===== config.mk =====
export PLATFORM = asap7
export DESIGN_NAME = multi_button_debouncer
export DESIGN_NICKNAME = d
export VERILOG_FILES = /design/src/rtl/button_pkg.sv /design/src/rtl/multi_button_debouncer_if.sv /design/src/rtl/debounce_channel.sv /design/src/rtl/multi_button_debouncer.sv
export SDC_FILE = /design/constraint.sdc
export NUM_CORES = 1
export LEC_CHECK = 0
export ABC_AREA = 1
export BUFFER_PORTS_ARGS = -buffer_cell BUFx2_ASAP7_75t_R
export CAP_MARGIN = 5
export CORE_MARGIN = 1
export CORE_UTILIZATION = 30
export CORNER = BC
export CTS_CLUSTER_SIZE = 10
export DETAILED_ROUTE_END_ITERATION = 10
export GPL_ROUTABILITY_DRIVEN = 0
export SLEW_MARGIN = 0
export SYNTH_ARGS = -nofsm -noshare
export SYNTH_HDL_FRONTEND = slang
export SYNTH_SLANG_ARGS = --single-unit

===== constraint.sdc =====
# times in ps, capacitances in fF
create_clock -name i_Clk -period 500 [get_ports i_Clk]
set_input_delay 50 -clock i_Clk [delete_from_list [all_inputs] [get_ports i_Clk]]
set_output_delay 50 -clock i_Clk [all_outputs]
set_load 0.5 [all_outputs]

===== src/rtl/button_pkg.sv =====
// Shared types and elaboration-time helpers for the multi-channel button debouncer.
package button_pkg;

   typedef enum logic [1:0] {
      RPT_IDLE   = 2'd0,
      RPT_DELAY  = 2'd1,
      RPT_REPEAT = 2'd2
   } rpt_state_t;

   typedef struct packed {
      logic level;
      logic press;
      logic rel;
      logic rpt;
   } chan_out_t;

   localparam longint unsigned MICROS_PER_SEC = 64'd1_000_000;

   // Microseconds to clock cycles, evaluated with 64-bit intermediates.
   function automatic longint unsigned micro_to_cycles(input longint unsigned clk_hz,
                                                       input longint unsigned micro);
      return (clk_hz * micro) / MICROS_PER_SEC;
   endfunction

   // Bits needed to hold values 0..max_val, never less than one.
   function automatic int unsigned cnt_width(input longint unsigned max_val);
      return (max_val == 64'd0) ? 32'd1 : 32'($clog2(max_val + 64'd1));
   endfunction

endpackage


===== src/rtl/multi_button_debouncer_if.sv =====
// Bundle of raw button levels and the debounced level/event vectors.
interface multi_button_debouncer_if #(
   parameter int unsigned CHANNELS = 4
);
   logic [CHANNELS-1:0] buttons;
   logic [CHANNELS-1:0] level;
   logic [CHANNELS-1:0] press;
   logic [CHANNELS-1:0] rel;
   logic [CHANNELS-1:0] rpt;

   modport master (output buttons, input level, press, rel, rpt);
   modport slave  (input buttons, output level, press, rel, rpt);
endinterface


===== src/rtl/debounce_channel.sv =====
// One button channel: 2-flop synchronizer, stability filter, edge pulses and
// auto-repeat FSM. All outputs are registered.
module debounce_channel
   import button_pkg::*;
#(
   parameter longint unsigned FILTER_CYC = 64'd1,
   parameter longint unsigned DELAY_CYC  = 64'd1,
   parameter longint unsigned RATE_CYC   = 64'd1,
   parameter bit              REPEAT_EN  = 1'b1,
   parameter bit              ACTIVE_LOW = 1'b0
)(
   input  logic      clk,
   input  logic      rst,
   input  logic      button,
   output chan_out_t out
);

   // A zero filter length behaves exactly like a length of one.
   localparam longint unsigned FILT_LIM = (FILTER_CYC == 64'd0) ? 64'd1 : FILTER_CYC;
   localparam int unsigned     FILT_W   = cnt_width(FILT_LIM);

   logic              sync_meta;
   logic              sync;
   logic              level;
   logic              press;
   logic              rel;
   logic              rpt;
   logic [FILT_W-1:0] filt_cnt;
   logic              toggle_c;

   assign toggle_c = (sync != level) && (filt_cnt == FILT_W'(FILT_LIM - 64'd1));

   always_ff @(posedge clk or posedge rst) begin
      if (rst) begin
         sync_meta <= 1'b0;
         sync      <= 1'b0;
         filt_cnt  <= '0;
         level     <= 1'b0;
         press     <= 1'b0;
         rel       <= 1'b0;
      end else begin
         sync_meta <= button ^ ACTIVE_LOW;
         sync      <= sync_meta;
         if ((sync == level) || toggle_c)
            filt_cnt <= '0;
         else
            filt_cnt <= filt_cnt + FILT_W'(1);
         level <= level ^ toggle_c;
         press <= toggle_c & ~level;
         rel   <= toggle_c & level;
      end
   end

   generate
      if (REPEAT_EN) begin : g_rpt
         localparam longint unsigned DELAY_LIM = (DELAY_CYC == 64'd0) ? 64'd1 : DELAY_CYC;
         localparam longint unsigned RATE_LIM  = (RATE_CYC == 64'd0) ? 64'd1 : RATE_CYC;
         localparam longint unsigned HOLD_MAX  = (DELAY_LIM > RATE_LIM) ? DELAY_LIM : RATE_LIM;
         localparam int unsigned     HOLD_W    = cnt_width(HOLD_MAX);

         rpt_state_t        state;
         logic [HOLD_W-1:0] hold_cnt;

         // A debounced release (toggle while pressed) always wins over a repeat pulse.
         always_ff @(posedge clk or posedge rst) begin
            if (rst) begin
               state    <= RPT_IDLE;
               hold_cnt <= '0;
               rpt      <= 1'b0;
            end else begin
               rpt <= 1'b0;
               case (state)
                  RPT_IDLE: begin
                     hold_cnt <= '0;
                     if (toggle_c && !level)
                        state <= RPT_DELAY;
                  end
                  RPT_DELAY: begin
                     if (toggle_c) begin
                        state    <= RPT_IDLE;
                        hold_cnt <= '0;
                     end else if (hold_cnt == HOLD_W'(DELAY_LIM - 64'd1)) begin
                        rpt      <= 1'b1;
                        state    <= RPT_REPEAT;
                        hold_cnt <= '0;
                     end else begin
                        hold_cnt <= hold_cnt + HOLD_W'(1);
                     end
                  end
                  RPT_REPEAT: begin
                     if (toggle_c) begin
                        state    <= RPT_IDLE;
                        hold_cnt <= '0;
                     end else if (hold_cnt == HOLD_W'(RATE_LIM - 64'd1)) begin
                        rpt      <= 1'b1;
                        hold_cnt <= '0;
                     end else begin
                        hold_cnt <= hold_cnt + HOLD_W'(1);
                     end
                  end
                  default: begin
                     state    <= RPT_IDLE;
                     hold_cnt <= '0;
                  end
               endcase
            end
         end
      end else begin : g_no_rpt
         assign rpt = 1'b0;
      end
   endgenerate

   assign out = {level, press, rel, rpt};

endmodule


===== src/rtl/multi_button_debouncer.sv =====
// Top level: converts timing parameters to cycle counts and instantiates one
// independent debounce channel per button.
module multi_button_debouncer
   import button_pkg::*;
#(
   parameter int unsigned     CHANNELS             = 4,
   parameter longint unsigned c_CLK_FREQ           = 106470000,
   parameter longint unsigned c_FILTER_MICRO       = 5000,
   parameter longint unsigned c_REPEAT_DELAY_MICRO = 500000,
   parameter longint unsigned c_REPEAT_RATE_MICRO  = 100000,
   parameter bit              c_ACTIVE_LOW         = 1'b0
)(
   input  logic                i_Clk,
   input  logic                i_Reset,
   input  logic [CHANNELS-1:0] i_Buttons,
   output logic [CHANNELS-1:0] o_Buttons,
   output logic [CHANNELS-1:0] o_Press,
   output logic [CHANNELS-1:0] o_Release,
   output logic [CHANNELS-1:0] o_Repeat
);

   localparam longint unsigned FILTER_CYC = micro_to_cycles(c_CLK_FREQ, c_FILTER_MICRO);
   localparam longint unsigned DELAY_CYC  = micro_to_cycles(c_CLK_FREQ, c_REPEAT_DELAY_MICRO);
   localparam longint unsigned RATE_CYC   = micro_to_cycles(c_CLK_FREQ, c_REPEAT_RATE_MICRO);
   localparam bit              REPEAT_EN  = (c_REPEAT_DELAY_MICRO != 64'd0);

   chan_out_t ch_out [CHANNELS];

   multi_button_debouncer_if #(.CHANNELS(CHANNELS)) bus ();

   assign bus.buttons = i_Buttons;

   for (genvar g = 0; g < CHANNELS; g++) begin : g_ch
      debounce_channel #(
         .FILTER_CYC (FILTER_CYC),
         .DELAY_CYC  (DELAY_CYC),
         .RATE_CYC   (RATE_CYC),
         .REPEAT_EN  (REPEAT_EN),
         .ACTIVE_LOW (c_ACTIVE_LOW)
      ) u_chan (
         .clk    (i_Clk),
         .rst    (i_Reset),
         .button (bus.buttons[g]),
         .out    (ch_out[g])
      );

      assign bus.level[g] = ch_out[g].level;
      assign bus.press[g] = ch_out[g].press;
      assign bus.rel[g]   = ch_out[g].rel;
      assign bus.rpt[g]   = ch_out[g].rpt;
   end

   assign o_Buttons = bus.level;
   assign o_Press   = bus.press;
   assign o_Release = bus.rel;
   assign o_Repeat  = bus.rpt;

endmodule


===== asap7_excerpts/config.mk =====
# Excerpt of asap7/config.mk
# A value set with ?= is a default, which the design's own settings replace.
export DONT_USE_CELLS          = *x1p*_ASAP7* *xp*_ASAP7*
export DONT_USE_CELLS          += SDF* ICG*
export MIN_ROUTING_LAYER       ?= M2
export MIN_CLK_ROUTING_LAYER   ?= M4
export MAX_ROUTING_LAYER       ?= M7

===== asap7_excerpts/tech.lef =====
# Excerpt of asap7/lef/asap7_tech_1x_201209.lef
LAYER M1
  TYPE ROUTING ;
  DIRECTION VERTICAL ;
  PITCH 0.036 ;
  WIDTH 0.018 ;
END M1
LAYER M2
  TYPE ROUTING ;
  DIRECTION HORIZONTAL ;
  WIDTH 0.018 ;
  PITCH 0.045 0.036 ;
END M2
LAYER M3
  TYPE ROUTING ;
  DIRECTION VERTICAL ;
  PITCH 0.036 ;
  WIDTH 0.018 ;
END M3
LAYER M4
  TYPE ROUTING ;
  DIRECTION HORIZONTAL ;
  PITCH 0.048 ;
  WIDTH 0.024 ;
END M4
LAYER M5
  TYPE ROUTING ;
  DIRECTION VERTICAL ;
  PITCH 0.048 ;
  WIDTH 0.024 ;
END M5
LAYER M6
  TYPE ROUTING ;
  DIRECTION HORIZONTAL ;
  PITCH 0.064 ;
  WIDTH 0.032 ;
END M6
LAYER M7
  TYPE ROUTING ;
  DIRECTION VERTICAL ;
  PITCH 0.064 ;
  WIDTH 0.032 ;
  TYPE ROUTING ;
  DIRECTION VERTICAL ;
END M7
# Excerpt of asap7/lef/asap7sc7p5t_28_R_1x_220121a.lef
SITE asap7sc7p5t
  CLASS CORE ;
  SIZE 0.054 BY 0.270 ;
END asap7sc7p5t

===== asap7_excerpts/setRC.tcl =====
# Excerpt of asap7/setRC.tcl
# kohm/um and fF/um, for estimates until the routed wires are extracted.
set_layer_rc -layer M2 -resistance 4.62311E-02 -capacitance 1.84542E-01
set_layer_rc -layer M3 -resistance 3.63251E-02 -capacitance 1.53955E-01
set_layer_rc -layer M4 -resistance 2.03083E-02 -capacitance 1.89434E-01
set_layer_rc -layer M5 -resistance 1.93005E-02 -capacitance 1.71593E-01
set_layer_rc -layer M6 -resistance 1.18619E-02 -capacitance 1.76146E-01
set_layer_rc -layer M7 -resistance 1.25311E-02 -capacitance 1.47030E-01
set_wire_rc -signal -resistance 3.23151E-02 -capacitance 1.73323E-01
set_wire_rc -clock -resistance 5.13971E-02 -capacitance 1.44549E-01

===== asap7_excerpts/cells.lib =====
/* Excerpt of the cell library that the flow read, with its values unchanged. It holds, for a
   selection of cell families, the type with the most instances after synthesis of run 1. Some cells
   of the worst setup path after layout of run 1 are included. Delay tables are given for some arcs
   of that path, cut to the rows and columns near its slews and loads. Where several tables fit an
   arc's edges, the slowest sets its delay; tables that set no delay on this path are left out.
   Units and nominal conditions, the same in each file, are given once. Everything else is left out.
   */
/* asap7/lib/NLDM/asap7sc7p5t_AO_RVT_FF_nldm_211120.lib.gz */
library (asap7sc7p5t_AO_RVT_FF_nldm_211120) {
  delay_model : table_lookup;
  capacitive_load_unit (1,ff);
  leakage_power_unit : "1pW";
  time_unit : "1ps";
  voltage_unit : "1V";
  input_threshold_pct_fall : 50;
  input_threshold_pct_rise : 50;
  nom_temperature : 0;
  nom_voltage : 0.77;
  output_threshold_pct_fall : 50;
  output_threshold_pct_rise : 50;
  slew_lower_threshold_pct_fall : 10;
  slew_lower_threshold_pct_rise : 10;
  slew_upper_threshold_pct_fall : 90;
  slew_upper_threshold_pct_rise : 90;
  operating_conditions (PVT_0P77V_0C) {
    process : 1;
    temperature : 0;
    voltage : 0.77;
  }
  lu_table_template (delay_template_7x7_x1) {
    variable_1 : input_net_transition;
    variable_2 : total_output_net_capacitance;
  }
  cell (AOI21x1_ASAP7_75t_R) {
    area : 0.11664;
    pin (Y) {
      direction : output;
      function : "(!A1 * !B) + (!A2 * !B)";
      timing () {
        related_pin : "B";
        timing_sense : negative_unate;
        timing_type : combinational;
        when : "(A1 * !A2)";
        cell_rise (delay_template_7x7_x1) {
          index_1 ("80, 160");
          index_2 ("0.36, 0.72");
          values ( \
            "16.785, 19.029", \
            "22.3696, 25.2988" \
          );
        }
      }
    }
    pin (A1) {
      direction : input;
      capacitance : 1.23979;
      rise_capacitance : 1.22328;
      fall_capacitance : 1.23979;
    }
    pin (A2) {
      direction : input;
      capacitance : 1.08977;
      rise_capacitance : 1.08884;
      fall_capacitance : 1.08977;
    }
    pin (B) {
      direction : input;
      capacitance : 1.24162;
      rise_capacitance : 1.24162;
      fall_capacitance : 1.23913;
    }
  }
}
/* asap7/lib/NLDM/asap7sc7p5t_INVBUF_RVT_FF_nldm_220122.lib.gz */
library (asap7sc7p5t_INVBUF_RVT_FF_nldm_211120) {
  cell (INVx1_ASAP7_75t_R) {
    area : 0.04374;
    leakage_power () {
      value : 32.6162;
    }
    pin (Y) {
      direction : output;
      function : "!A";
    }
    pin (A) {
      direction : input;
      capacitance : 0.683716;
      rise_capacitance : 0.683678;
      fall_capacitance : 0.683716;
    }
  }
}
/* asap7/lib/NLDM/asap7sc7p5t_SIMPLE_RVT_FF_nldm_211120.lib.gz */
library (asap7sc7p5t_SIMPLE_RVT_FF_nldm_250407) {
  lu_table_template (delay_template_7x7) {
    variable_1 : input_net_transition;
    variable_2 : total_output_net_capacitance;
  }
  cell (AND2x2_ASAP7_75t_R) {
    area : 0.08748;
    pin (Y) {
      direction : output;
      function : "(A * B)";
      timing () {
        related_pin : "B";
        timing_sense : positive_unate;
        timing_type : combinational;
        cell_fall (delay_template_7x7) {
          index_1 ("40, 80");
          index_2 ("1.44, 2.88");
          values ( \
            "23.5796, 25.9486", \
            "30.38, 32.9329" \
          );
        }
      }
    }
    pin (A) {
      direction : input;
      capacitance : 0.565527;
      rise_capacitance : 0.565527;
      fall_capacitance : 0.554236;
    }
    pin (B) {
      direction : input;
      capacitance : 0.577011;
      rise_capacitance : 0.576139;
      fall_capacitance : 0.577011;
    }
  }
  cell (NAND2x1_ASAP7_75t_R) {
    area : 0.08748;
    cell_leakage_power : 73.0228;
    leakage_power () {
      value : 73.0228;
    }
    pin (Y) {
      direction : output;
      function : "(!A) + (!B)";
      timing () {
        related_pin : "B";
        timing_sense : negative_unate;
        timing_type : combinational;
        cell_rise (delay_template_7x7) {
          index_1 ("5, 10, 20");
          index_2 ("0.72, 1.44, 2.88");
          values ( \
            "6.22961, 8.31209, 12.2772", \
            "7.80387, 9.91639, 13.8902", \
            "10.0462, 12.84, 17.2648" \
          );
        }
      }
    }
    pin (A) {
      direction : input;
      capacitance : 1.07898;
      rise_capacitance : 1.07898;
      fall_capacitance : 1.04531;
    }
    pin (B) {
      direction : input;
      capacitance : 1.08055;
      rise_capacitance : 1.07894;
      fall_capacitance : 1.08055;
    }
  }
  cell (NOR2x1_ASAP7_75t_R) {
    area : 0.08748;
    cell_leakage_power : 45.8729;
    leakage_power () {
      value : 45.8729;
    }
    pin (Y) {
      direction : output;
      function : "(!A * !B)";
      timing () {
        related_pin : "B";
        timing_sense : negative_unate;
        timing_type : combinational;
        cell_fall (delay_template_7x7) {
          index_1 ("10, 20, 40");
          index_2 ("0.72, 1.44");
          values ( \
            "7.09374, 9.07232", \
            "8.81029, 11.4265", \
            "11.1162, 14.5169" \
          );
        }
      }
    }
    pin (A) {
      direction : input;
      capacitance : 1.08944;
      rise_capacitance : 1.05275;
      fall_capacitance : 1.08944;
    }
    pin (B) {
      direction : input;
      capacitance : 1.10419;
      rise_capacitance : 1.10419;
      fall_capacitance : 1.10223;
    }
  }
}
/* asap7/lib/NLDM/asap7sc7p5t_SEQ_RVT_FF_nldm_220123.lib */
library (asap7sc7p5t_SEQ_RVT_FF_nldm_220123) {
  cell (DFFASRHQNx1_ASAP7_75t_R) {
    area : 0.37908;
    leakage_power () {
      value : 190.671;
    }
    pin (QN) {
      direction : output;
      function : "IQN";
    }
    pin (CLK) {
      direction : input;
      capacitance : 0.503152;
      rise_capacitance : 0.503152;
      fall_capacitance : 0.502958;
    }
    pin (D) {
      direction : input;
      capacitance : 0.623429;
      rise_capacitance : 0.623429;
      fall_capacitance : 0.620511;
    }
    pin (RESETN) {
      direction : input;
      capacitance : 0.802909;
      rise_capacitance : 0.802909;
      fall_capacitance : 0.800303;
    }
    pin (SETN) {
      direction : input;
      capacitance : 1.16446;
      rise_capacitance : 1.16211;
      fall_capacitance : 1.16446;
    }
    ff (IQN,IQNN) {
      clear : "!SETN";
      clocked_on : "CLK";
      next_state : "!D";
      preset : "!RESETN";
    }
  }
}

Word level (Yosys, flattened, before mapping)
Index checks and enable logic that the tools add are counted.

Flip-flop bits (word level): 216. Bits of input ports: 6.

$add $sub $neg: 8. Equality and inequality tests: 40. Multiplexer cells: 64. Bitwise operators: 16. Reduce and logical (&&, ||, !) cells: 24.

Operators by type and width (count): 2-to-1 mux 26 bit (16); one-hot mux 26 bit (2 select lines) (4); adder 26 x 1 -> 26 bit (second input constant) (4); equality test 26 x 24 -> 1 bit (second input constant) (4); equality test 26 bit (second input constant) (4); adder 20 x 1 -> 20 bit (second input constant) (4); equality test 20 bit (second input constant) (4); 2-to-1 mux 20 bit (4); 2-to-1 mux 2 bit (16); one-hot mux 2 bit (3 select lines) (4); 2-to-1 mux 1 bit (16); inequality test 2 x 1 -> 1 bit (second input constant) (8); inequality test 3 x 1 -> 1 bit (second input constant) (4); AND reduction 3 bit (4); bitwise AND 1 bit (8); equality test 2 x 1 -> 1 bit (second input constant) (4); equality test 2 bit (second input constant) (4); logical AND 1 bit (8); zero test 2 bit (4); one-hot mux 1 bit (2 select lines) (4); equality test 1 bit (4); zero test 1 bit (4); logical OR 1 bit (4); inequality test 1 bit (4); 2 further kinds (8).

Depth between registers and ports, before layout
Gate-level depths: netlist of run 1.

Depth after elaboration: 5. Depth in mapped cells: 10. Mapped depth without buffers: 10.

By module
Synthesis of run 1 repeated with hierarchy kept, for this count alone.

Cells, all modules: 1446. Area total of the unflattened synthesis: 206.628 um^2.

By module, submodules not included: debounce_channel at g_ch[1].u_chan ... (times used 2, cells each 364, area each 52.153 um^2, seq. area each 20.470 um^2); debounce_channel at g_ch[3].u_chan (times used 1, cells each 367, area each 51.263 um^2, seq. area each 20.470 um^2); debounce_channel at g_ch[0].u_chan (times used 1, cells each 351, area each 51.059 um^2, seq. area each 20.470 um^2).

Least setup slack after synthesis of run 1
No wires, ideal clock.

Path type: reg2reg. Start: reg g_ch[1].u_chan.filt_cnt[0]. End: reg g_ch[1].u_chan.filt_cnt[19]. Library setup time: 15.0 ps. Arrival: 192.9 ps. Required time: 485.0 ps. Slack: 292.2 ps. Cell stages (with the launch flop): 11. Path buffers: 0. Path through: DFFASRHQNx1 NOR2x1 NAND2x2 NOR2x1 NAND2x2 NOR2x2 NAND2x2 INVx4 NAND2x1 NOR2x1 NOR2x1.

Longest elaborated chain between the ends: 4. Elaborated cells on any way between the ends: 5.

Ends and longest elaborated chain: from (decl) (RTL line debounce_channel.sv:28) `logic [FILT_W-1:0] filt_cnt;`; from (signal assigned) (RTL line debounce_channel.sv:47) `filt_cnt <= filt_cnt + FILT_W'(1);`; parallel branches: the longest is 3 deep, another holds adder 20 x 1 -> 20 bit; 2-to-1 mux 20 bit (*) (RTL line debounce_channel.sv:44) `if ((sync == level) || toggle_c)`.

Every way passes the cells marked *. A chain may end at the register's enable or synchronous reset.

Final worst setup path of run 1
Start: reg g_ch[2].u_chan.filt_cnt[15]. End: reg g_ch[2].u_chan.g_rpt.hold_cnt[25].

Longest elaborated chain between the ends: 4. Elaborated cells on any way between the ends: 5.

Ends and longest elaborated chain: from (decl) (RTL line debounce_channel.sv:28); from (signal assigned) (RTL line debounce_channel.sv:47); equality test 20 bit (*) (RTL line debounce_channel.sv:31) `assign toggle_c = (sync != level) && (filt_cnt == FILT_W'(FILT_LIM - 64'd1));`; logical AND 1 bit (*) (RTL line debounce_channel.sv:31); 2-to-1 mux 26 bit, on equally long branches (RTL line debounce_channel.sv:91, debounce_channel.sv:79); one-hot mux 26 bit (2 select lines) (*) (RTL line debounce_channel.sv:72) `case (state)`; to (signal assigned) (RTL line debounce_channel.sv:87) `hold_cnt <= hold_cnt + HOLD_W'(1);`; to (signal assigned) (RTL line debounce_channel.sv:98) `hold_cnt <= hold_cnt + HOLD_W'(1);`; to (decl) (RTL line debounce_channel.sv:62) `logic [HOLD_W-1:0] hold_cnt;`.

Every way passes the cells marked *; elsewhere a longest branch is shown, timed or not.

Use of the excerpt's cells after synthesis of run 1
Cells by type: NOR2x1 (count 292, total area 25.544 um^2); DFFASRHQNx1 (count 216, total area 81.881 um^2); NAND2x1 (count 194, total area 16.971 um^2); INVx1 (count 193, total area 8.442 um^2); AND2x2 (count 77, total area 6.736 um^2); AOI21x1 (count 19, total area 2.216 um^2); types not in the excerpt (25) (count 426, total area 52.021 um^2); total (count 1417, total area 193.812 um^2).

Slew, load and delay along the final worst setup path of run 1
Extracted parasitics: loads include the wires, and delays are computed at the effective capacitance, not at the whole load.

Path type: reg2reg. Launch clock arrival: 71.3 ps.

Arcs: DFFASRHQNx1 (timing arc CLK->QN, transitions rise->fall, wire delay to the input 0.0 ps, slew at the input 9.0 ps, output load 7.41 fF, arc delay 61.6 ps, arrival at the output 132.9 ps); AND2x2 (timing arc B->Y, transitions fall->fall, wire delay to the input 1.1 ps, slew at the input 50.5 ps, output load 1.10 fF, arc delay 24.8 ps, arrival at the output 158.8 ps); NAND2x1 (timing arc A->Y, transitions fall->rise, wire delay to the input 0.1 ps, slew at the input 7.8 ps, output load 1.17 fF, arc delay 9.9 ps, arrival at the output 168.8 ps); NOR2x1 (timing arc B->Y, transitions rise->fall, wire delay to the input 0.1 ps, slew at the input 12.2 ps, output load 1.18 fF, arc delay 8.8 ps, arrival at the output 177.7 ps); NAND2x1 (timing arc B->Y, transitions fall->rise, wire delay to the input 0.1 ps, slew at the input 14.7 ps, output load 2.61 fF, arc delay 14.6 ps, arrival at the output 192.3 ps); OAI21x1 (timing arc A2->Y, transitions rise->fall, wire delay to the input 0.4 ps, slew at the input 21.2 ps, output load 4.73 fF, arc delay 17.3 ps, arrival at the output 210.0 ps); NOR2x2 (timing arc B->Y, transitions fall->rise, wire delay to the input 0.3 ps, slew at the input 27.1 ps, output load 4.00 fF, arc delay 15.0 ps, arrival at the output 225.3 ps); NOR2x2 (timing arc A->Y, transitions rise->fall, wire delay to the input 0.3 ps, slew at the input 20.1 ps, output load 42.50 fF, arc delay 57.2 ps, arrival at the output 282.8 ps); AOI21x1 (timing arc B->Y, transitions fall->rise, wire delay to the input 3.2 ps, slew at the input 120.6 ps, output load 0.66 fF, arc delay 21.7 ps, arrival at the output 307.8 ps).

Arrival: 307.8 ps. Required time: 552.2 ps. Slack: 244.4 ps.

==> results of run 1 <==
cells in the mapped netlist:
master | instances | area (um^2)
OA21x2 | 8 | 0.816
BUFx2 | 24 | 1.75
BUFx4f | 2 | 0.233
OR4x1 | 10 | 1.02
OR2x2 | 9 | 0.787
AND4x1 | 22 | 2.25
NAND3x1 | 41 | 6.58
TIEHIx1 | 1 | 0.0437
BUFx6f | 8 | 1.17
NOR3x1 | 8 | 1.28
XOR2x1 | 1 | 0.175
AOI211x1 | 1 | 0.175
BUFx3 | 3 | 0.262
AND2x2 | 77 | 6.74
NOR3x2 | 1 | 0.292
INVx4 | 1 | 0.0875
NAND2x2 | 7 | 1.02
NOR2x2 | 28 | 4.08
XNOR2x2 | 28 | 4.49
INVx1 | 193 | 8.44
XOR2x2 | 65 | 10.4
OAI21x1 | 41 | 4.78
OAI22x1 | 1 | 0.146
NAND2x1 | 194 | 17.0
DFFASRHQNx1 | 216 | 81.9
AO21x1 | 21 | 1.84
AOI21x1 | 19 | 2.22
OR3x2 | 1 | 0.102
NOR2x1 | 292 | 25.5
OR3x1 | 4 | 0.350
AND3x1 | 90 | 7.87
metrics by stage:
step	power (W)	setup slack (ps)	std cells	hold slack (ps)	utilization [%]
after global routing	0.00116	237	1891	1.78	34.1
after floorplan	0.000422	40.6	1632	30.8	-
final	0.00112	244	1891	3.96	34.1
after CTS	0.00113	242	1891	1.29	34.1
after global placement	0.000426	249	1851	31.0	32.7
after detailed placement	0.000427	248	1851	31.4	32.7
metal layers:
| metal | vias to the layer above | routed length, um |
|---|---|---|
| M1 | 4583 | - |
| M2 | 6363 | 1250 |
| M3 | 248 | 1450 |
| M4 | 53 | 136 |
| M5 | 0 | 73 |
| M6 | 0 | 0 |
| M7 | - | 0 |
sequential cells by signal, indices dropped and copies added, names as in the netlist:
signal and flops:
g_ch.u_chan.g_rpt.hold_cnt 104, g_ch.u_chan.filt_cnt 80, g_ch.u_chan.g_rpt.state 8, g_ch.u_chan.level 4, g_ch.u_chan.press 4, g_ch.u_chan.rel 4, g_ch.u_chan.rpt 4, g_ch.u_chan.sync 4
g_ch.u_chan.sync_meta 4
power groups by stage:
stage	Combinational [W]	Sequential (W)	Clock, W
global placement	0.0000475	0.000379	0
CTS	0.0000500	0.000372	0.000712
floorplan	0.0000427	0.000379	0
detailed placement	0.0000477	0.000379	0
global route	0.0000542	0.000372	0.000735
finish	0.0000500	0.000372	0.000698
final timing paths:
check / to / from / cells after the start / slack [ps]
max reg2reg: g_ch[2].u_chan.g_rpt.hold_cnt[25]$_DFF_PP0_ / g_ch[2].u_chan.filt_cnt[15]$_DFF_PP0_ / 8 / 244
min reg2reg: g_ch[3].u_chan.sync$_DFF_PP0_ / g_ch[3].u_chan.sync_meta$_DFF_PP0_ / 1 / 27
max: g_ch[2].u_chan.g_rpt.hold_cnt[25]$_DFF_PP0_ / g_ch[2].u_chan.filt_cnt[15]$_DFF_PP0_ / 8 / 244
min in group i_Clk: g_ch[3].u_chan.sync_meta$_DFF_PP0_ / i_Buttons[3] / 4 / 14
min: g_ch[1].u_chan.filt_cnt[16]$_DFF_PP0_ / i_Reset / 3 / 4
max in group asynchronous: g_ch[2].u_chan.g_rpt.hold_cnt[13]$_DFF_PP0_ / i_Reset / 4 / 366
cell type report:
| class | instances | share of cell area (%) |
|---|---|---|
| Clock inverter | 2 | 0.101 |
| Timing Repair Buffer | 36 | 1.28 |
| Multi-Input combinational cell | 969 | 46.0 |
| Clock buffer | 25 | 3.49 |
| Sequential cell | 216 | 37.7 |
| Tap cell | 233 | 3.13 |
| Inverter | 194 | 3.94 |
| Tie cell | 216 | 4.35 |
worst min-delay path: stages:
cell	delay, ps
BUFx2	10
BUFx2	14
INVx3	20
cells by family (layout without fill, tap and decap cells):
kind of cell	after synthesis	count (layout)	synth area share (%)
AND/OR/NAND/NOR	784	784	38.6
XOR/XNOR	94	94	7.79
other	1	216	0.0226
buffers and inverters	231	257	6.16
AO/OA/AOI/OAI	91	91	5.15
flip-flops	216	216	42.2
==> results.sh, run 1 <==
export IMPL_ys_types=31
export IMPL_antenna_left=0
export IMPL_post_route_cell_area_um2=217
export IMPL_vias_per_cell=5.95
export IMPL_boundaryPins=22
export IMPL_num_rows=93
export IMPL_htree_num_levels=1
export IMPL_min_path_type="input pin to async pin"
export IMPL_grt_setup_unrepaired="false"
export IMPL_place_area_um2=208
export IMPL_setup_tns_ps=0
export IMPL_routedWlPerCell_um=1.54
export IMPL_power_frac_seq_pct=33.2
export IMPL_maxSlewHeadroom_pct=20.6
export IMPL_status="complete, no violations"
export IMPL_timing_final_hold_violations=0
export IMPL_max_stage_delay_ps=62
export IMPL_final_common_cell="NOR2x1"
export IMPL_grt_util_m2_pct=11.4
export IMPL_layout_nets=1664
export IMPL_grt_pass1_wl_mm=4.99
export IMPL_power_switching_w=0.000310
export IMPL_grt_pass1_vias=10880
export IMPL_start_util_pct=30.4
export IMPL_num_antenna_cells=0
export IMPL_p_int_w=0.000810
export IMPL_wirelength_mm=2.91
export IMPL_drive_gt1_share_pct=17.4
export IMPL_seq_area_frac_synth_pct=42.2
export IMPL_period_share_pct=51.1
export IMPL_fin_worst_skew_ps=7.74
export IMPL_core_area_um2=637
export IMPL_min_period_ps=256
export IMPL_p_sw_share_pct=27.6
export IMPL_track_usage_pct=4.75
export IMPL_yosysWarningCount=1
export IMPL_final_max_slew_viol_count=0
export IMPL_power_density_nw_per_um2=5160
export IMPL_end_kind="flip-flop"
export IMPL_cts_sinks=216
export IMPL_num_vias=11247
export IMPL_startpoint_type="flip-flop"
export IMPL_pwr_share_comb_pct=4.5
export IMPL_critPathTopFamily="simple AND/OR/NAND/NOR gates"
export IMPL_post_cts_resized=0
export IMPL_ctsHoldBuffers=13
export IMPL_post_cts_repair_setup_buffers=0
export IMPL_clockPowerShare_pct=62.3
export IMPL_fp_dieH_um=27.4
export IMPL_cts_buffers=25
export IMPL_dp_hpwl_mm=2.09
export IMPL_worstPathRequired_ps=552
export IMPL_ys_seq_elements=216
export IMPL_drt_pass1_iter_count=2
export IMPL_worst_slew_pin_slew_ps=254
export IMPL_max_cap_violations=0
export IMPL_path_clk_slew_ps=9
export IMPL_multi_input_area_um2=99.9
export IMPL_syn_area_per_cell_um2=0.137
export IMPL_synthCells=1417
export IMPL_cts_tree="done"
export IMPL_setup_viol=0
export IMPL_fillers=2964
export IMPL_crit_chain="AND2x2, NAND2x1, NOR2x1, NAND2x1, OAI21x1, NOR2x2, NOR2x2, AOI21x1"
export IMPL_use_m4_pct=0.951
export IMPL_overflow=0
export IMPL_clk_latency_ps=72
export IMPL_critPathKind="flip-flop to flip-flop"
export IMPL_io_buffer_count=21
export IMPL_drc=0
export IMPL_seqCellArea_um2=81.9
export IMPL_die_area_um2=752
export IMPL_cts_buffer_depth=3
export IMPL_vdd_ir_drop_max_mv=3.63
export IMPL_dieWidth_um=27.4
export IMPL_crit_fanout=25
export IMPL_p_leak_nw=101
export IMPL_grt_max_degree=112
export IMPL_root_buffer="BUFx8"
export IMPL_cp_slowest_cell="DFFASRHQNx1"
export IMPL_drt_iter0_drc=176
export IMPL_fmax_mhz=3910
export IMPL_grt_most_used_layer="M2"
export IMPL_arrival_ps=308
export IMPL_grt_use_m3_pct=9.83
export IMPL_final_cell_mix="NOR2x1 (292), DFFASRHQNx1 (216), TIEHIx1 (216)"
export IMPL_syn_to_final_growth_pct=12.1
export IMPL_syn_area_um2=194
export IMPL_path_buf_inv=0
No activity file was read; power rests on OpenSTA's default activity.
==> run 2: changes to the inputs <==
- clock period: 500 -> 225 ps (I/O delays scaled with it)
==> run 2 against run 1 <==
Against the previous run:
- final area increased by 3.5%
- core utilization increased by 1.2 points
- register-to-register slack got worse by 240 ps
- die area unchanged
- highest routed layer unchanged
- first-iteration DRC count increased by 7.4%
- sequential power increased by 120%
- critical path depth increased by 1
- combinational power increased to 2.6 times the previous value
- flip-flop and latch count unchanged
- sequential share of layout area decreased by 1.3 points
- worst hold slack improved by 1.6 ps
==> results.sh, run 2 (synthesis results as in run 1) <==
export IMPL_timing_final_hold_violations=0
export IMPL_drt_iter0_drc=189
export IMPL_dr_wl_m4_um=126
export IMPL_cts_buffers=25
export IMPL_largestRegisters="g_ch.u_chan.g_rpt.hold_cnt (104), g_ch.u_chan.filt_cnt (80), g_ch.u_chan.g_rpt.state (8)"
export IMPL_dp_hpwl_mm=2.32
export IMPL_period_share_pct=96.1
export IMPL_p_sw_share_pct=27.4
export IMPL_setup_viol=0
export IMPL_grt_max_degree=34
export IMPL_fillers=3022
export IMPL_power_switching_w=0.000683
export IMPL_layout_nets=1747
export IMPL_max_cap_violations=0
export IMPL_maxSlewHeadroom_pct=72.1
export IMPL_cp_slowest_cell="DFFASRHQNx1"
export IMPL_crit_fanout=23
export IMPL_worst_slew_pin_slew_ps=89.4
export IMPL_die_area_um2=752
export IMPL_power_frac_seq_pct=33.2
export IMPL_root_buffer="BUFx8"
export IMPL_fin_worst_skew_ps=6.57
export IMPL_fp_dieH_um=27.4
export IMPL_vdd_ir_drop_max_mv=6.94
export IMPL_io_buffer_count=21
export IMPL_m2_length_mm=1.31
export IMPL_num_vias=11745
export IMPL_vias_per_cell=5.95
export IMPL_seqCellArea_um2=81.9
export IMPL_r2r_start="g_ch[3].u_chan.filt_cnt[2]$_DFF_PP0_"
export IMPL_cts_tree="done"
export IMPL_post_route_cell_area_um2=225
export IMPL_worstPathRequired_ps=276
export IMPL_final_cell_mix="NOR2x1 (292), DFFASRHQNx1 (216), TIEHIx1 (216)"
export IMPL_drt_pass1_iter_count=6
export IMPL_critPathKind="flip-flop to flip-flop"
export IMPL_largest_register="g_ch.u_chan.g_rpt.hold_cnt"
export IMPL_holdWs_ps=5.55
export IMPL_largest_reg_flops=104
export IMPL_wirelength_mm=3.10
export IMPL_startpoint_type="flip-flop"
export IMPL_syn_to_final_growth_pct=15.9
export IMPL_max_stage_delay_ps=47
export IMPL_cts_sinks=216
export IMPL_grt_pass1_wl_mm=5.22
export IMPL_p_int_w=0.00181
export IMPL_end_kind="flip-flop"
export IMPL_routedWlPerCell_um=1.57
export IMPL_track_usage_pct=5.00
export IMPL_setup_tns_ps=0
export IMPL_start_util_pct=30.4
export IMPL_status="complete, no violations"
export IMPL_arrival_ps=267
export IMPL_final_util_pct=35.3
export IMPL_num_rows=93
export IMPL_crit_chain="NOR2x1, NAND2x1, NOR2x1, NAND2x2, OAI21x1, NOR2x2, NOR2x2, BUFx6f, NOR2x1"
export IMPL_cts_buffer_depth=3
export IMPL_min_path_type="input pin to async pin"
export IMPL_grt_pass1_vias=11240
export IMPL_pwr_share_comb_pct=5.2
export IMPL_fmax_mhz=4620
export IMPL_reg2reg_slack_ps=9
export IMPL_power_density_nw_per_um2=11100
export IMPL_multi_input_area_um2=99.9
export IMPL_path_clk_slew_ps=9
export IMPL_core_area_um2=637
export IMPL_clockPowerShare_pct=61.6
export IMPL_p_leak_nw=112
export IMPL_boundaryPins=22
export IMPL_route_m3_wl_mm=1.58
export IMPL_final_max_slew_viol_count=0
export IMPL_min_period_ps=216
export IMPL_clk_latency_ps=70
export IMPL_final_common_cell="NOR2x1"
export IMPL_num_antenna_cells=0
export IMPL_antenna_left=0
export IMPL_overflow=0
export IMPL_crit_top_cell="NOR2x1"
export IMPL_place_area_um2=214
export IMPL_critPathTopFamily="simple AND/OR/NAND/NOR gates"
export IMPL_drive_gt1_share_pct=21.3
export IMPL_htree_num_levels=1
export IMPL_crit_start="g_ch[3].u_chan.filt_cnt[2]$_DFF_PP0_"
export IMPL_path_buf_inv=1
export IMPL_drc=0
export IMPL_dieWidth_um=27.4
run 2: path summary, 6_finish.rpt:
path | endpoint | depth (start not counted)
setup / recovery | g_ch[3].u_chan.g_rpt.hold_cnt[13]$_DFF_PP0_ | 9
min in group i_Clk | g_ch[3].u_chan.sync_meta$_DFF_PP0_ | 6
hold reg to reg | g_ch[2].u_chan.sync$_DFF_PP0_ | 1
setup reg to reg | g_ch[3].u_chan.g_rpt.hold_cnt[13]$_DFF_PP0_ | 9
hold / removal | g_ch[2].u_chan.g_rpt.hold_cnt[12]$_DFF_PP0_ | 5
max in group asynchronous | g_ch[0].u_chan.rpt$_DFF_PP0_ | 6
run 2: per-stage QoR:
step | total power, W | worst slack [ps] | cells
2_1_floorplan | 0.000936 | 2.33 | 1632
3_3_place_gp | 0.000959 | 9.77 | 1911
3_5_place_dp | 0.000960 | 5.14 | 1911
4_1_cts | 0.00251 | 1.51 | 1961
5_1_grt | 0.00257 | -0.443 | 1973
6_report | 0.00249 | 8.70 | 1973
run 2: cell type report:
class	count	share of cell area, %
Clock inverter	1	0.0324
Sequential cell	216	36.4
Tie cell	216	4.20
Clock buffer	25	3.37
Timing Repair Buffer	119	4.63
Multi-Input combinational cell	969	44.5
Inverter	194	3.82
Tap cell	233	3.02
run 2: metal layers:
layer,vias to the layer above,share of wire (%),track usage (%)
M3,268,51,10.5
M6,0,0,0
M7,-,0,0
M1,4749,-,-
M4,51,4.1,0.864
M2,6677,42,11.9
M5,0,2.8,1.03
run 2: repair_timing:
action	4_1_cts	5_1_grt
gates resized for setup	0	0
setup buffers	0	12
hold endpoints to repair	40	0
hold buffers	24	0
endpoints found under the setup margin	0	44
run 2: worst register-to-register path: stages, from the launching register on:
cell and delay, ps:
DFFASRHQNx1 47, NOR2x1 17, NAND2x1 16, NOR2x1 18, NAND2x2 17, OAI21x1 16, NOR2x2 16, NOR2x2 9
BUFx6f 22, NOR2x1 19
run 2: power by group through the flow:
stage / Combinational [W] / Clock (W) / Sequential, W
final: 0.000130 / 0.00153 / 0.000826
after global routing: 0.000140 / 0.00161 / 0.000826
after CTS: 0.000127 / 0.00156 / 0.000827
after detailed placement: 0.000118 / 0 / 0.000842
after global placement: 0.000117 / 0 / 0.000841
after floorplan: 0.0000949 / 0 / 0.000841
